<file path="src/rtl/mac_sequencer_if.sv">
// Host and MAC-side signals of the matrix-product sequencer.
// master = software/MAC environment, slave = sequencer.
interface mac_sequencer_if #(
    parameter int DW = 4,
    parameter int AW = 8
);
    logic          start;
    logic          busy;
    logic          done;
    logic          wr_en;
    logic          wr_sel;
    logic [3:0]    wr_addr;
    logic [DW-1:0] wr_data;
    logic [3:0]    rd_addr;
    logic [AW-1:0] rd_data;
    logic [DW-1:0] mac_w;
    logic [DW-1:0] mac_x;
    logic          mac_load;
    logic          mac_clear;
    logic [AW-1:0] mac_o;

    modport master (
        output start, wr_en, wr_sel, wr_addr, wr_data, rd_addr, mac_o,
        input  busy, done, rd_data, mac_w, mac_x, mac_load, mac_clear
    );

    modport slave (
        input  start, wr_en, wr_sel, wr_addr, wr_data, rd_addr, mac_o,
        output busy, done, rd_data, mac_w, mac_x, mac_load, mac_clear
    );
endinterface

</file>
<file path="src/rtl/mac_sequencer.sv">
// Sequences an NxN matrix product C = A*B onto one external MAC
// (registered multiplier, falling-edge accumulator).
module mac_sequencer #(
    parameter int N  = 2,
    parameter int DW = 4,
    parameter int AW = 8
) (
    input  logic            clk,
    input  logic            clr_n,
    mac_sequencer_if.slave  bus
);
    typedef enum logic [2:0] {IDLE, CLEAR, FEED, DRAIN, DONE} state_t;

    localparam logic [1:0] LAST = 2'(N - 1);

    state_t        state, state_nx;
    logic [1:0]    i, j, k;
    logic [1:0]    i_nx, j_nx, k_nx;
    logic          ld_q;
    logic          wr_ok;

    logic [DW-1:0] a_rf [16];
    logic [DW-1:0] b_rf [16];
    logic [AW-1:0] c_rf [16];

    always_comb begin
        state_nx = state;
        i_nx     = i;
        j_nx     = j;
        k_nx     = k;
        case (state)
            IDLE: begin
                if (bus.start) begin
                    state_nx = CLEAR;
                    i_nx     = 2'd0;
                    j_nx     = 2'd0;
                    k_nx     = 2'd0;
                end
            end
            CLEAR: begin
                state_nx = FEED;
                k_nx     = 2'd0;
            end
            FEED: begin
                if (k == LAST) begin
                    state_nx = DRAIN;
                    k_nx     = 2'd0;
                end else begin
                    k_nx = k + 2'd1;
                end
            end
            DRAIN: begin
                state_nx = CLEAR;
                if (j == LAST) begin
                    j_nx = 2'd0;
                    if (i == LAST) begin
                        state_nx = DONE;
                        i_nx     = 2'd0;
                    end else begin
                        i_nx = i + 2'd1;
                    end
                end else begin
                    j_nx = j + 2'd1;
                end
            end
            DONE:    state_nx = IDLE;
            default: state_nx = IDLE;
        endcase
    end

    // ld_q trails FEED by one cycle so the MAC adds each product the
    // cycle after its operands were presented.
    always_ff @(posedge clk) begin
        if (!clr_n) begin
            state <= IDLE;
            i     <= 2'd0;
            j     <= 2'd0;
            k     <= 2'd0;
            ld_q  <= 1'b0;
        end else begin
            state <= state_nx;
            i     <= i_nx;
            j     <= j_nx;
            k     <= k_nx;
            ld_q  <= (state == FEED);
        end
    end

    assign wr_ok = bus.wr_en && ((state == IDLE) || (state == DONE));

    always_ff @(posedge clk) begin
        if (!clr_n) begin
            for (int n = 0; n < 16; n++) begin
                a_rf[n] <= '0;
                b_rf[n] <= '0;
                c_rf[n] <= '0;
            end
        end else begin
            if (wr_ok) begin
                if (bus.wr_sel) b_rf[bus.wr_addr] <= bus.wr_data;
                else            a_rf[bus.wr_addr] <= bus.wr_data;
            end
            // Accumulator holds the complete sum by the end of DRAIN.
            if (state == DRAIN) c_rf[{i, j}] <= bus.mac_o;
        end
    end

    assign bus.busy      = (state == CLEAR) || (state == FEED) || (state == DRAIN);
    assign bus.done      = (state == DONE);
    assign bus.mac_clear = (state == IDLE) || (state == CLEAR);
    assign bus.mac_load  = ld_q;
    assign bus.mac_w     = (state == FEED) ? a_rf[{i, k}] : '0;
    assign bus.mac_x     = (state == FEED) ? b_rf[{k, j}] : '0;
    assign bus.rd_data   = c_rf[bus.rd_addr];
endmodule

</file>
<file path="src/flat_wrapper.sv">
// flat-port wrapper written by rule: the top's interface ports become plain ports
module mac_sequencer_flat 
#(
    parameter int N  = 2,
    parameter int DW = 4,
    parameter int AW = 8
)
  (clk, clr_n, bus_start, bus_wr_en, bus_wr_sel, bus_wr_addr, bus_wr_data, bus_rd_addr, bus_mac_o, bus_busy, bus_done, bus_rd_data, bus_mac_w, bus_mac_x, bus_mac_load, bus_mac_clear);
  mac_sequencer_if #(.DW(DW), .AW(AW)) bus_i ();
  input  logic clk;
  input  logic clr_n;
  input wire logic [$bits(bus_i.start)-1:0] bus_start;
  input wire logic [$bits(bus_i.wr_en)-1:0] bus_wr_en;
  input wire logic [$bits(bus_i.wr_sel)-1:0] bus_wr_sel;
  input wire logic [$bits(bus_i.wr_addr)-1:0] bus_wr_addr;
  input wire logic [$bits(bus_i.wr_data)-1:0] bus_wr_data;
  input wire logic [$bits(bus_i.rd_addr)-1:0] bus_rd_addr;
  input wire logic [$bits(bus_i.mac_o)-1:0] bus_mac_o;
  output wire logic [$bits(bus_i.busy)-1:0] bus_busy;
  output wire logic [$bits(bus_i.done)-1:0] bus_done;
  output wire logic [$bits(bus_i.rd_data)-1:0] bus_rd_data;
  output wire logic [$bits(bus_i.mac_w)-1:0] bus_mac_w;
  output wire logic [$bits(bus_i.mac_x)-1:0] bus_mac_x;
  output wire logic [$bits(bus_i.mac_load)-1:0] bus_mac_load;
  output wire logic [$bits(bus_i.mac_clear)-1:0] bus_mac_clear;
  assign bus_i.start = bus_start;
  assign bus_i.wr_en = bus_wr_en;
  assign bus_i.wr_sel = bus_wr_sel;
  assign bus_i.wr_addr = bus_wr_addr;
  assign bus_i.wr_data = bus_wr_data;
  assign bus_i.rd_addr = bus_rd_addr;
  assign bus_i.mac_o = bus_mac_o;
  assign bus_busy = bus_i.busy;
  assign bus_done = bus_i.done;
  assign bus_rd_data = bus_i.rd_data;
  assign bus_mac_w = bus_i.mac_w;
  assign bus_mac_x = bus_i.mac_x;
  assign bus_mac_load = bus_i.mac_load;
  assign bus_mac_clear = bus_i.mac_clear;
  mac_sequencer #(.N(N), .DW(DW), .AW(AW)) u_core (.clk(clk), .clr_n(clr_n), .bus(bus_i));
endmodule
</file>
<file path="config.mk">
export PLATFORM = asap7
export DESIGN_NAME = mac_sequencer_flat
export DESIGN_NICKNAME = d
export VERILOG_FILES = /design/src/rtl/mac_sequencer_if.sv /design/src/rtl/mac_sequencer.sv /design/src/flat_wrapper.sv
export SDC_FILE = /design/constraint.sdc
export NUM_CORES = 1
export LEC_CHECK = 0
export BUFFER_PORTS_ARGS = -buffer_cell BUFx4_ASAP7_75t_R
export CAP_MARGIN = 20
export CORE_UTILIZATION = 62
export CORNER = TC
export CTS_CLUSTER_DIAMETER = 8
export DETAILED_ROUTE_END_ITERATION = 6
export PLACE_DENSITY = 0.82
export SLEW_MARGIN = 10
export SYNTH_ARGS = -nofsm -noshare
export SYNTH_HDL_FRONTEND = slang
export SYNTH_SLANG_ARGS = --single-unit
</file>
<file path="constraint.sdc">
# times in ps, capacitances in fF
create_clock -name clk -period 305 [get_ports clk]
set_clock_uncertainty 10 [all_clocks]
set_input_delay 30.5 -clock clk [delete_from_list [all_inputs] [get_ports clk]]
set_output_delay 30.5 -clock clk [all_outputs]
set_load 0.5 [all_outputs]
</file>
==> results of run 1 <==
==> cells by family (layout without fill, tap and decap cells) <==
| kind of cell | count (synthesis) | in the layout |
|---|---|---|
| buf+inv | 312 | 411 |
| xor+xnor | 1 | 1 |
| compound gates | 434 | 434 |
| flops | 266 | 266 |
| simple gates | 581 | 581 |
==> synth_stat cells <==
master and instances:
AOI22x1 3, AO221x1 4, OAI21x1 74, AND5x2 2, AND4x1 7, BUFx3 8
AND5x1 3, AOI21x1 1, INVx2 1, BUFx2 97, AND3x2 1, XOR2x2 1
OA33x2 8, AOI211x1 1, DFFHQNx1 266, NAND2x1 142, NOR2x1 26, AO22x1 5
AO32x1 9, AND3x1 204, AND2x4 1, OA211x2 104, OA21x2 9, AND4x2 1
OR2x2 10, OR5x1 5, OR4x1 16, NAND2x2 1, INVx1 204, AND2x2 61
AO21x1 208, AO21x2 8, OR3x1 101, BUFx6f 2
==> cell type report <==
class	count	share of cell area [%]
multi-input combinational	1016	46.2
sequential	266	36.8
timing repair buffer	150	7.09
clock buffer	56	3.79
tap	128	1.77
inverter	205	4.28
==> routing by layer <==
layer  part of all wire, %  up-vias  GRT usage [%]
M1                       -     5624              -
M2                      34     7832           31.7
M3                      50     1165           27.5
M4                      14       94           2.64
M5                     2.0        0           1.91
M6                       0        0              0
M7                       0        -              0
==> power groups by stage <==
| stage | combinational (mW) | sequential, mW | clock (mW) |
|---|---|---|---|
| 2_1_floorplan | 0.186 | 1.09 | 0 |
| 3_3_place_gp | 0.243 | 1.09 | 0 |
| 3_5_place_dp | 0.244 | 1.09 | 0 |
| 4_1_cts | 0.264 | 1.05 | 0.840 |
| 5_1_grt | 0.281 | 1.05 | 0.876 |
| 6_report | 0.271 | 1.05 | 0.840 |
==> what timing repair did <==
| action | 4_1_cts | 5_1_grt |
|---|---|---|
| cloned | 1 | 2 |
| pin swaps | 34 | 17 |
| setup buffers | 6 | 4 |
| endpoints found under the setup margin | 18 | 59 |
| endpoints found under the hold margin | 239 | 0 |
| hold buffers | 40 | 0 |
| gates resized for setup | 18 | 19 |
==> worst paths after layout <==
check	start	to	slack (ps)	depth (start not counted)
worst max-delay path	u_core.k[0]$_SDFFE_PN0P_	bus_mac_w[2]	-107	7
worst min-delay path	bus_start	u_core.k[1]$_SDFFE_PN0P_	9	6
worst max register to register	u_core.state[0]$_SDFFE_PN0P_	u_core.a_rf[1][0]$_SDFFCE_PN0P_	5	7
worst min register to register	u_core.b_rf[14][1]$_SDFFCE_PN0P_	u_core.b_rf[14][1]$_SDFFCE_PN0P_	52	2
==> state kept, by name (all words and copies together) (netlist names) <==
name / flops
u_core.c_rf: 128
u_core.a_rf: 64
u_core.bus.mac_load: 1
u_core.state: 3
u_core.k: 2
u_core.i: 2
u_core.j: 2
u_core.b_rf: 64
==> worst max-delay path, cell delays in order, from the launching register on <==
cell	delay, ps
DFFHQNx2	64
BUFx10	33
BUFx12f	30
NAND2x1	9
OA211x2	35
OA21x2	24
AO221x1	32
BUFx4	27
==> metrics.md, run 1 <==
| Metric | Value |
|---|---|
| Non-Filler Instances | `~1800` |
| P_sw | `519 uW` |
| Final period utilization | `135%` |
| P&R area growth vs syn | `9.99%` |
| Status | `complete, but fails checks` |
| M2 Wirelength | `1490 um` |
| Cells after Synth | `1594` |
| Total Power | `approximately 2.2 mW` |
| Final net count | `1695` |
| Clk slew on worst S/H paths | `~16 ps` |
| Maximum root-to-sink buffer count | `3` |
| Pwr/cell area | `around 10000 nW/um^2` |
| Comb pwr share | `about an eighth` |
| Clock group share of total power | `38.8%` |
| Max-slew headroom at the worst pin | `approximately two fifths` |
| GRT Total Usage | `a little over an eighth` |
| Max-slew violation count | `0` |
| Synth top area cells | `DFFHQNx1, AO21x1, AND3x1` |
| XOR/XNOR Fraction of Synth Area | `less than 1%` |
| Global-route wire length before repair | `between 6000 and 7000 um` |
| Worst hold slack | `8.52 ps` |
| Register share of total power | `approximately half` |
| Worst Hold Class | `in -> reg` |
| Yosys cell types | `34` |
| Critical path start-end classification | `reg -> out` |
| RePlAce Congestion | `roughly 0.58` |
| M3 WL post-DR | `between 2000 and 2500 um` |
| Core ar. | `roughly 300 sq um` |
| Pint | `1.64 mW` |
| Leakage power | `215 nW` |
| Die H | `between 15 and 20 um` |
| Clock Sinks | `approximately 270` |
| Vias per Instance | `8.08` |
| Syn_area_per_cell | `approximately 0.12 sq um` |
| Detailed-route DRC error count | `0` |
| Post-route cell area | `between 200 and 250 sq um` |
| Multi-input gate area | `97.5 sq um` |
| Worst Max-Slew Pin Slew | `around 190 ps` |
| Max Clk Rate | `2.43 GHz` |
| Core Util, Final | `around 69%` |
| Synthesis-stage register bit count | `roughly 270` |
| Largest net degree at the start of global routing | `about 140` |
| Fin worst setup slack | `-107 ps` |
| Synth Cell Area | `approximately 190 sq um` |
| WL/cell | `roughly 2.4 um` |
| Final ANT Viol Nets | `0` |
| Vias post-DR | `~15000` |
| Ports | `45` |
| Initial Util | `around 63%` |
| Post-placement cell count | `~1700` |
| Commonest non-fill, non-tap cell in the layout | `DFFHQNx1` |
| Worst VDD drop | `between 3000 and 4000 uV` |
| Compound-Gate Fraction of Synth Area | `23.4%` |
| DRT Wirelength | `between 4000 and 5000 um` |
| # diodes | `0` |
| Syn Nets | `~1600` |
| Sequential share of the synthesized area | `40.5%` |
| Detail Placement HPWL | `approximately 2800 um` |
| Max Cap Viol | `0` |
| # port buffers | `44` |
| Number of cell rows | `64` |
| Root buffer cell | `BUFx4` |
| CP Capture Type | `output port` |
| Die Area | `between 300 and 400 sq um` |
| Failing checks | `setup timing` |
| CTS tree | `built` |
| Yosys top cell by area | `DFFHQNx1` |
| Number of global-route vias before repair | `roughly 13000` |
| RSZ-0062 raised after global routing | `yes` |
| H-tree levels | `1` |
| Most frequent cells in the layout | `DFFHQNx1, AO21x1, AND3x1, INVx1, NAND2x1` |
| Area share of fa/ha/maj cells after synthesis | `0%` |
| Dpl ws | `between 5 and 6 ps` |
| Post-Route Setup TNS | `-1028 ps` |
| WP data arrival | `371 ps` |
| Sw Ratio | `between 20 and 25%` |
| Synth warn | `1` |
| Max FO, Critical Path | `30` |
| Storage element area | `77.6 sq um` |
| Clock latency on the worst-skew pair | `roughly 100 ps` |
| Num CTS Buffers | `31` |
| Final setup fails | `16` |
| Simple-Gate Fraction of Synth Area | `roughly 27%` |
| Worst Path Required | `between 200 and 300 ps` |
| Share of cells above drive strength 1 | `25.4%` |
| Die Width | `19.6 um` |
| Placed cell area | `198 sq um` |
| DRT Pass-1 Iters | `6` |
| Filler cell count in the final layout | `between 1500 and 2000` |
| Grt total ovfl | `0` |
| DRT iter0 DRCs | `roughly 480` |
| Worst setup SP type | `flip-flop` |
| M4 WL | `607 um` |
| Yosys top cell area share | `between 40% and 50%` |
| Tmin final | `between 400 and 500 ps` |
| Final Hold Vio Count | `0` |
| Largest family of logic cells by synthesized area | `simple AND/OR/NAND/NOR gates` |
Note: power is estimated with default switching activity, not from simulation.
==> run 2, diff against run 1 <==
--- a/config.mk
+++ b/config.mk
@@ -7,11 +7,12 @@
 export LEC_CHECK = 0
 export BUFFER_PORTS_ARGS = -buffer_cell BUFx4_ASAP7_75t_R
 export CAP_MARGIN = 20
-export CORE_UTILIZATION = 62
+export CORE_UTILIZATION = 64
 export CORNER = TC
+export CTS_BUF_LIST = BUFx2_ASAP7_75t_R
 export CTS_CLUSTER_DIAMETER = 8
 export DETAILED_ROUTE_END_ITERATION = 6
-export PLACE_DENSITY = 0.82
+export PLACE_DENSITY = 0.84
 export SLEW_MARGIN = 10
 export SYNTH_ARGS = -nofsm -noshare
 export SYNTH_HDL_FRONTEND = slang
==> metrics.md, run 2 (synthesis gave the netlist of run 1 again) <==
| Metric | Value |
|---|---|
| Sw Ratio | `around 27%` |
| Final net count | `roughly 1700` |
| Placed cell area | `roughly 200 sq um` |
| Number of cell rows | `63` |
| Share of cells above drive strength 1 | `25.9%` |
| P&R area growth vs syn | `8.52%` |
| WL/cell | `2.39 um` |
| Vias post-DR | `roughly 15000` |
| Pint | `~1.4 mW` |
| Post-Route Setup TNS | `-966 ps` |
| Clock latency on the worst-skew pair | `between 90 and 100 ps` |
| Register share of total power | `54.5%` |
| Detailed-route DRC error count | `0` |
| CTS tree | `built` |
| Clock group share of total power | `a little under a third` |
| Final Hold Vio Count | `0` |
| Top reg by flops | `u_core.c_rf` |
| Top Family by Delay on Critical Path | `flip-flops` |
| Largest net degree at the start of global routing | `86` |
| Leakage power | `around 210 nW` |
| Pwr/cell area | `slightly above 9000 nW/um^2` |
| Crit. path cell count | `7` |
| DRT iter0 DRCs | `approximately 580` |
| Worst path cell trace | `BUFx12f > BUFx3 > NAND2x1 > OA211x2 > OR3x1 > AO221x1 > BUFx4` |
| Biggest regs | `u_core.c_rf (128), u_core.a_rf (64), u_core.b_rf (64)` |
| Initial Util | `65.4%` |
| Number of flip-flops in the largest register | `128` |
| Die Width | `about 19 um` |
| Core ar. | `293 sq um` |
| P_sw | `between 500 and 600 uW` |
| Vias per Instance | `8.22` |
| Comb pwr share | `roughly 14%` |
| Global-route wire length before repair | `a little under 7000 um` |
| Most frequent cells in the layout | `DFFHQNx1, AO21x1, AND3x1, INVx1, NAND2x1` |
| Commonest non-fill, non-tap cell in the layout | `DFFHQNx1` |
| Tmin final | `approximately 400 ps` |
| Max FO, Critical Path | `14` |
| Detail Placement HPWL | `roughly 2900 um` |
| WP data arrival | `roughly 370 ps` |
| Final setup fails | `17` |
| RSZ-0062 raised after global routing | `yes` |
| Max Clk Rate | `~2.5 GHz` |
| GRT Total Usage | `14.0%` |
| H-tree levels | `2` |
| Worst Hold Class | `in -> reg` |
| FF-to-FF Start | `u_core.state[0]$_SDFFE_PN0P_` |
| Max-slew violation count | `0` |
| Worst VDD drop | `around 3300 uV` |
| Critical path start-end classification | `reg -> out` |
| Clock Sinks | `266` |
| Number of global-route vias before repair | `13100` |
| RePlAce Congestion | `0.618` |
| Buffer and inverter count on the worst path | `3` |
| Worst Path Required | `roughly 260 ps` |
| Filler cell count in the final layout | `about 1500` |
| Status | `complete, but fails checks` |
| Grt total ovfl | `0` |
| CP peak stage delay | `77 ps` |
| DRT Pass-1 Iters | `5` |
| Post-route cell area | `~210 sq um` |
| Die Area | `373 sq um` |
| Max Cap Viol | `0` |
| Failing checks | `setup timing` |
| Final ANT Viol Nets | `0` |
| Worst setup SP type | `flip-flop` |
| Final period utilization | `134%` |
| R2r setup slk | `-4 ps` |
| Fin worst setup slack | `-102 ps` |
| # diodes | `0` |
| Worst Max-Slew Pin Slew | `about 150 ps` |
| DRT Wirelength | `between 4000 and 5000 um` |
| CP Capture Type | `output port` |
| Clk slew on worst S/H paths | `~29 ps` |
| Slowest stage cell on the critical path | `DFFHQNx2` |
| Ports | `45` |
| Num CTS Buffers | `46` |
| R2R cell count | `8` |
| Die H | `19.3 um` |
| Setup crit end | `bus_mac_w[1]` |
| Critical Path Start | `u_core.k[0]$_SDFFE_PN0P_` |
| # port buffers | `44` |
| Maximum root-to-sink buffer count | `3` |
| RR Endpoint | `u_core.b_rf[3][3]$_SDFFCE_PN0P_` |
| Root buffer cell | `BUFx2` |
| Max-slew headroom at the worst pin | `53.8%` |
[run 2: per-layer routing]
metal / routed length (um) / up-vias / track usage, %
M1: - / 5651 / -
M2: 1500 / 8013 / 33.4
M3: 2190 / 1293 / 29.2
M7: 0 / - / 0
M6: 0 / 0 / 0
M5: 93 / 0 / 2.37
M4: 607 / 116 / 3.05
[run 2: worst register-to-register path: stages, from the launching register on]
cell      delay (ps)
DFFHQNx1          59
BUFx3             25
BUFx6f            20
BUFx6f            18
AND5x1            46
AND3x2            46
NAND2x1           25
AND3x1            29
AO21x1            22
[run 2: worst min-delay path by stage]
stage                                                  end                             start  cells after the start
after floorplan            u_core.a_rf[0][1]$_SDFFCE_PN0P_                    bus_wr_data[1]                      1
after global placement    u_core.b_rf[14][2]$_SDFFCE_PN0P_  u_core.b_rf[14][2]$_SDFFCE_PN0P_                      2
after detailed placement  u_core.b_rf[14][3]$_SDFFCE_PN0P_  u_core.b_rf[14][3]$_SDFFCE_PN0P_                      2
after CTS                  u_core.b_rf[6][1]$_SDFFCE_PN0P_                        bus_wr_sel                      4
after global routing       u_core.a_rf[7][2]$_SDFFCE_PN0P_                    bus_wr_data[2]                      4
final                     u_core.a_rf[14][2]$_SDFFCE_PN0P_                    bus_wr_data[2]                      4
[run 2: final cells by class]
class | count | area [sq um] | share of cell area [%]
Tap cell | 126 | 3.67 | 1.77
Timing Repair Buffer | 147 | 14.7 | 7.07
Clock buffer | 70 | 5.10 | 2.45
Multi-Input combinational cell | 1016 | 97.6 | 46.9
Sequential cell | 266 | 77.6 | 37.3
Clock inverter | 4 | 0.248 | 0.119
Inverter | 205 | 9.01 | 4.33
[run 2: power by group through the flow]
stage	registers [mW]	clock network, mW	logic, mW
after floorplan	1.09	0	0.186
after global placement	1.09	0	0.241
after detailed placement	1.09	0	0.243
after CTS	1.04	0.589	0.261
after global routing	1.04	0.627	0.284
final	1.04	0.593	0.275
[run 2: what timing repair did]
| item | in CTS | in global routing |
|---|---|---|
| gates resized for setup | 23 | 20 |
| setup buffers | 4 | 9 |
| endpoints found under the setup margin | 17 | 21 |
| hold buffers | 39 | 4 |
| cloned | 0 | 1 |
| endpoints found under the hold margin | 219 | 7 |
| pin swaps | 32 | 24 |
[run 2: stage by stage]
| step | cells | setup WS, ps | util, % | total power, mW | hold WS, ps |
|---|---|---|---|---|---|
| after global routing | 1834 | -114 | 71.0 | 1.95 | 0.957 |
| after floorplan | 1594 | 26.2 | - | 1.27 | 28.7 |
| after detailed placement | 1704 | 6.96 | 67.2 | 1.33 | 51.6 |
| final | 1834 | -102 | 71.0 | 1.91 | 7.28 |
| after CTS | 1821 | -101 | 70.3 | 1.89 | 1.51 |
| after global placement | 1704 | 6.98 | 67.2 | 1.33 | 51.9 |
==> run 3, diff against run 2 <==
--- a/config.mk
+++ b/config.mk
@@ -5,6 +5,7 @@
 export SDC_FILE = /design/constraint.sdc
 export NUM_CORES = 1
 export LEC_CHECK = 0
+export ABC_AREA = 1
 export BUFFER_PORTS_ARGS = -buffer_cell BUFx4_ASAP7_75t_R
 export CAP_MARGIN = 20
 export CORE_UTILIZATION = 64
==> metrics.md, run 3 <==
| Metric | Value |
|---|---|
| Num CTS Buffers | `47` |
| Sequential share of the synthesized area | `a little over a third` |
| Post-route cell area | `~240 sq um` |
| Final setup fails | `16` |
| Synth top area cells | `DFFHQNx1, OAI21x1, NAND3x1` |
| Most frequent cells in the layout | `OAI21x1, DFFHQNx1, NAND2x1, INVx1, AOI21x1` |
| Number of global-route vias before repair | `around 14000` |
| DRT Wirelength | `4590 um` |
| Commonest cells post-synth | `OAI21x1, DFFHQNx1, INVx1, NAND2x1, AOI21x1` |
| Max-slew headroom at the worst pin | `47.4%` |
| DRT iter0 DRCs | `around 240` |
| # diodes | `0` |
| Total Power | `around 2 mW` |
| Max Cap Viol | `0` |
| Detail Placement HPWL | `~3000 um` |
| Worst VDD drop | `about 2300 uV` |
| Max FO, Critical Path | `8` |
| Dpl ws | `around 1.4 ps` |
| Fin worst setup slack | `-78.2 ps` |
| Clock latency on the worst-skew pair | `about 100 ps` |
| Syn_area_per_cell | `around 0.13 sq um` |
| Vias post-DR | `14800` |
| Leakage power | `~230 nW` |
| Slowest stage cell on the critical path | `DFFHQNx3` |
| Worst hold slack | `~8 ps` |
| DRT Pass-1 Iters | `4` |
| Tmin final | `between 300 and 400 ps` |
| Cells after Synth | `around 1700` |
| Ports | `45` |
| Placed cell area | `between 200 and 250 sq um` |
| Synthesis-stage register bit count | `266` |
| Clk slew on worst S/H paths | `between 20 and 30 ps` |
| Worst Max-Slew Pin Slew | `168 ps` |
| # port buffers | `between 40 and 50` |
| Initial Util | `65.3%` |
| Top-count cell post-synth | `OAI21x1` |
| Core ar. | `332 sq um` |
| P&R area growth vs syn | `11.9%` |
| Syn Nets | `approximately 1700` |
| Global-route wire length before repair | `approximately 7000 um` |
| Detailed-route DRC error count | `0` |
| Worst Hold Class | `in -> reg` |
| Commonest non-fill, non-tap cell in the layout | `OAI21x1` |
| Buffer and inverter count on the worst path | `3` |
| Worst Path Required | `265 ps` |
| Synth Cell Area | `217 sq um` |
| Failing checks | `setup timing` |
| FF-to-FF Start | `u_core.j[0]$_SDFFE_PN0P_` |
| CTS tree | `built` |
| Top reg by flops | `u_core.c_rf` |
| CP Capture Type | `output port` |
| HP Start | `bus_wr_data[2]` |
| Clock Sinks | `~270` |
| Status | `complete, but fails checks` |
| Primary FF master, synth | `DFFHQNx1` |
| Biggest regs | `u_core.c_rf (128), u_core.a_rf (64), u_core.b_rf (64)` |
| Post-Route Setup TNS | `-608 ps` |
| Async S/R FF share, synth | `0%` |
| Die H | `~20 um` |
| Yosys top cell area share | `between 30 and 40%` |
| Die Width | `20.4 um` |
| GRT Total Usage | `between 10% and 20%` |
| Number of cell rows | `67` |
| Vias per Instance | `about 7.6` |
| Synth warn | `1` |
| WL/cell | `between 2 and 2.5 um` |
| Critical path start-end classification | `reg -> out` |
| Yosys top cell by area | `DFFHQNx1` |
| WP data arrival | `343 ps` |
| H-tree levels | `2` |
| Yosys cell types | `26` |
| RePlAce Congestion | `~0.57` |
| RSZ-0062 raised after global routing | `yes` |
| Final ANT Viol Nets | `0` |
| Share of cells above drive strength 1 | `a little under a quarter` |
| CP peak stage delay | `roughly 80 ps` |
| Final Hold Vio Count | `0` |
| Worst path cell trace | `BUFx12f > BUFx12f > AOI21x1 > OAI21x1 > AOI21x1 > NOR2x1 > AOI21x1 > BUFx4f` |
| Maximum root-to-sink buffer count | `3` |
| Critical Path Start | `u_core.k[0]$_SDFFE_PN0P_` |
| Die Area | `between 400 and 500 sq um` |
| Max Clk Rate | `~2.6 GHz` |
| Worst setup SP type | `flip-flop` |
| Number of flip-flops in the largest register | `128` |
| Filler cell count in the final layout | `1593` |
| Root buffer cell | `BUFx2` |
| Cell mode on critical path | `AOI21x1` |
| Final net count | `1810` |
| Top Family by Delay on Critical Path | `flip-flops` |
| Grt total ovfl | `0` |
| Largest net degree at the start of global routing | `65` |
| Max-slew violation count | `0` |
| Pwr/cell area | `a little over 8000 nW/um^2` |
| Final period utilization | `126%` |
[run 3: what timing repair did]
item / 4_1_cts / 5_1_grt
setup endpoints to repair: 18 / 256
hold buffers: 33 / 14
hold endpoints to repair: 52 / 43
setup buffers: 30 / 24
gates cloned: 13 / 2
pin swaps: 50 / 41
gates resized for setup: 108 / 22
[run 3: worst paths after layout]
kind,slack (ps),to,cells after the start
worst max-delay path,-78,bus_mac_w[2],8
worst min-delay path,8,u_core.b_rf[3][2]$_SDFFCE_PN0P_,3
worst max register to register,8,u_core.c_rf[10][2]$_SDFFCE_PN0P_,7
worst min register to register,41,u_core.c_rf[6][2]$_SDFFCE_PN0P_,1
[run 3: layer usage]
layer / wire length (um) / up-vias / global-route usage [%]
M1: - / 5748 / -
M2: 1520 / 8233 / 28.2
M3: 2560 / 753 / 31.2
M4: 393 / 106 / 2.08
M5: 114 / 0 / 2.46
M6: 0 / 0 / 0
M7: 0 / - / 0
[run 3: kinds of logic after synthesis]
kind of cell,synth area share (%)
and+or+nand+nor,24.9
DFF,35.8
buffers and inverters,8.20
AOI/OAI and AO/OA,31.1
[run 3: layout make-up]
cell class | count | area [sq um] | share of cell area (%)
flip-flops and latches | 266 | 77.6 | 32.0
inverters | 167 | 7.70 | 3.17
clock inverters | 3 | 0.204 | 0.0841
repair buffers | 211 | 24.2 | 10.0
clock buffers | 73 | 5.32 | 2.19
well taps | 134 | 3.91 | 1.61
multi-input cells | 1092 | 124 | 50.9
[run 3: worst register-to-register path, delay by kind of cell, from the launching register on]
kind                   cells  stage delay, ps
AOI/OAI and AO/OA          1              12
and+or+nand+nor            3             132
DFF                        1              69
buffers and inverters      3              62
[run 3: metrics by stage]
step	cells	util, %
floorplan	1653	-
global placement	1755	66.5
detailed placement	1755	66.5
CTS	1907	71.5
global route	1946	73.0
finish	1946	73.0
[run 3: power by group]
| group | switching (mW) | internal (mW) | total (mW) |
|---|---|---|---|
| combinational | 0.222 | 0.126 | 0.348 |
| clock | 0.370 | 0.237 | 0.607 |
| sequential | 0.00627 | 1.04 | 1.04 |
| total | 0.598 | 1.40 | 2.00 |
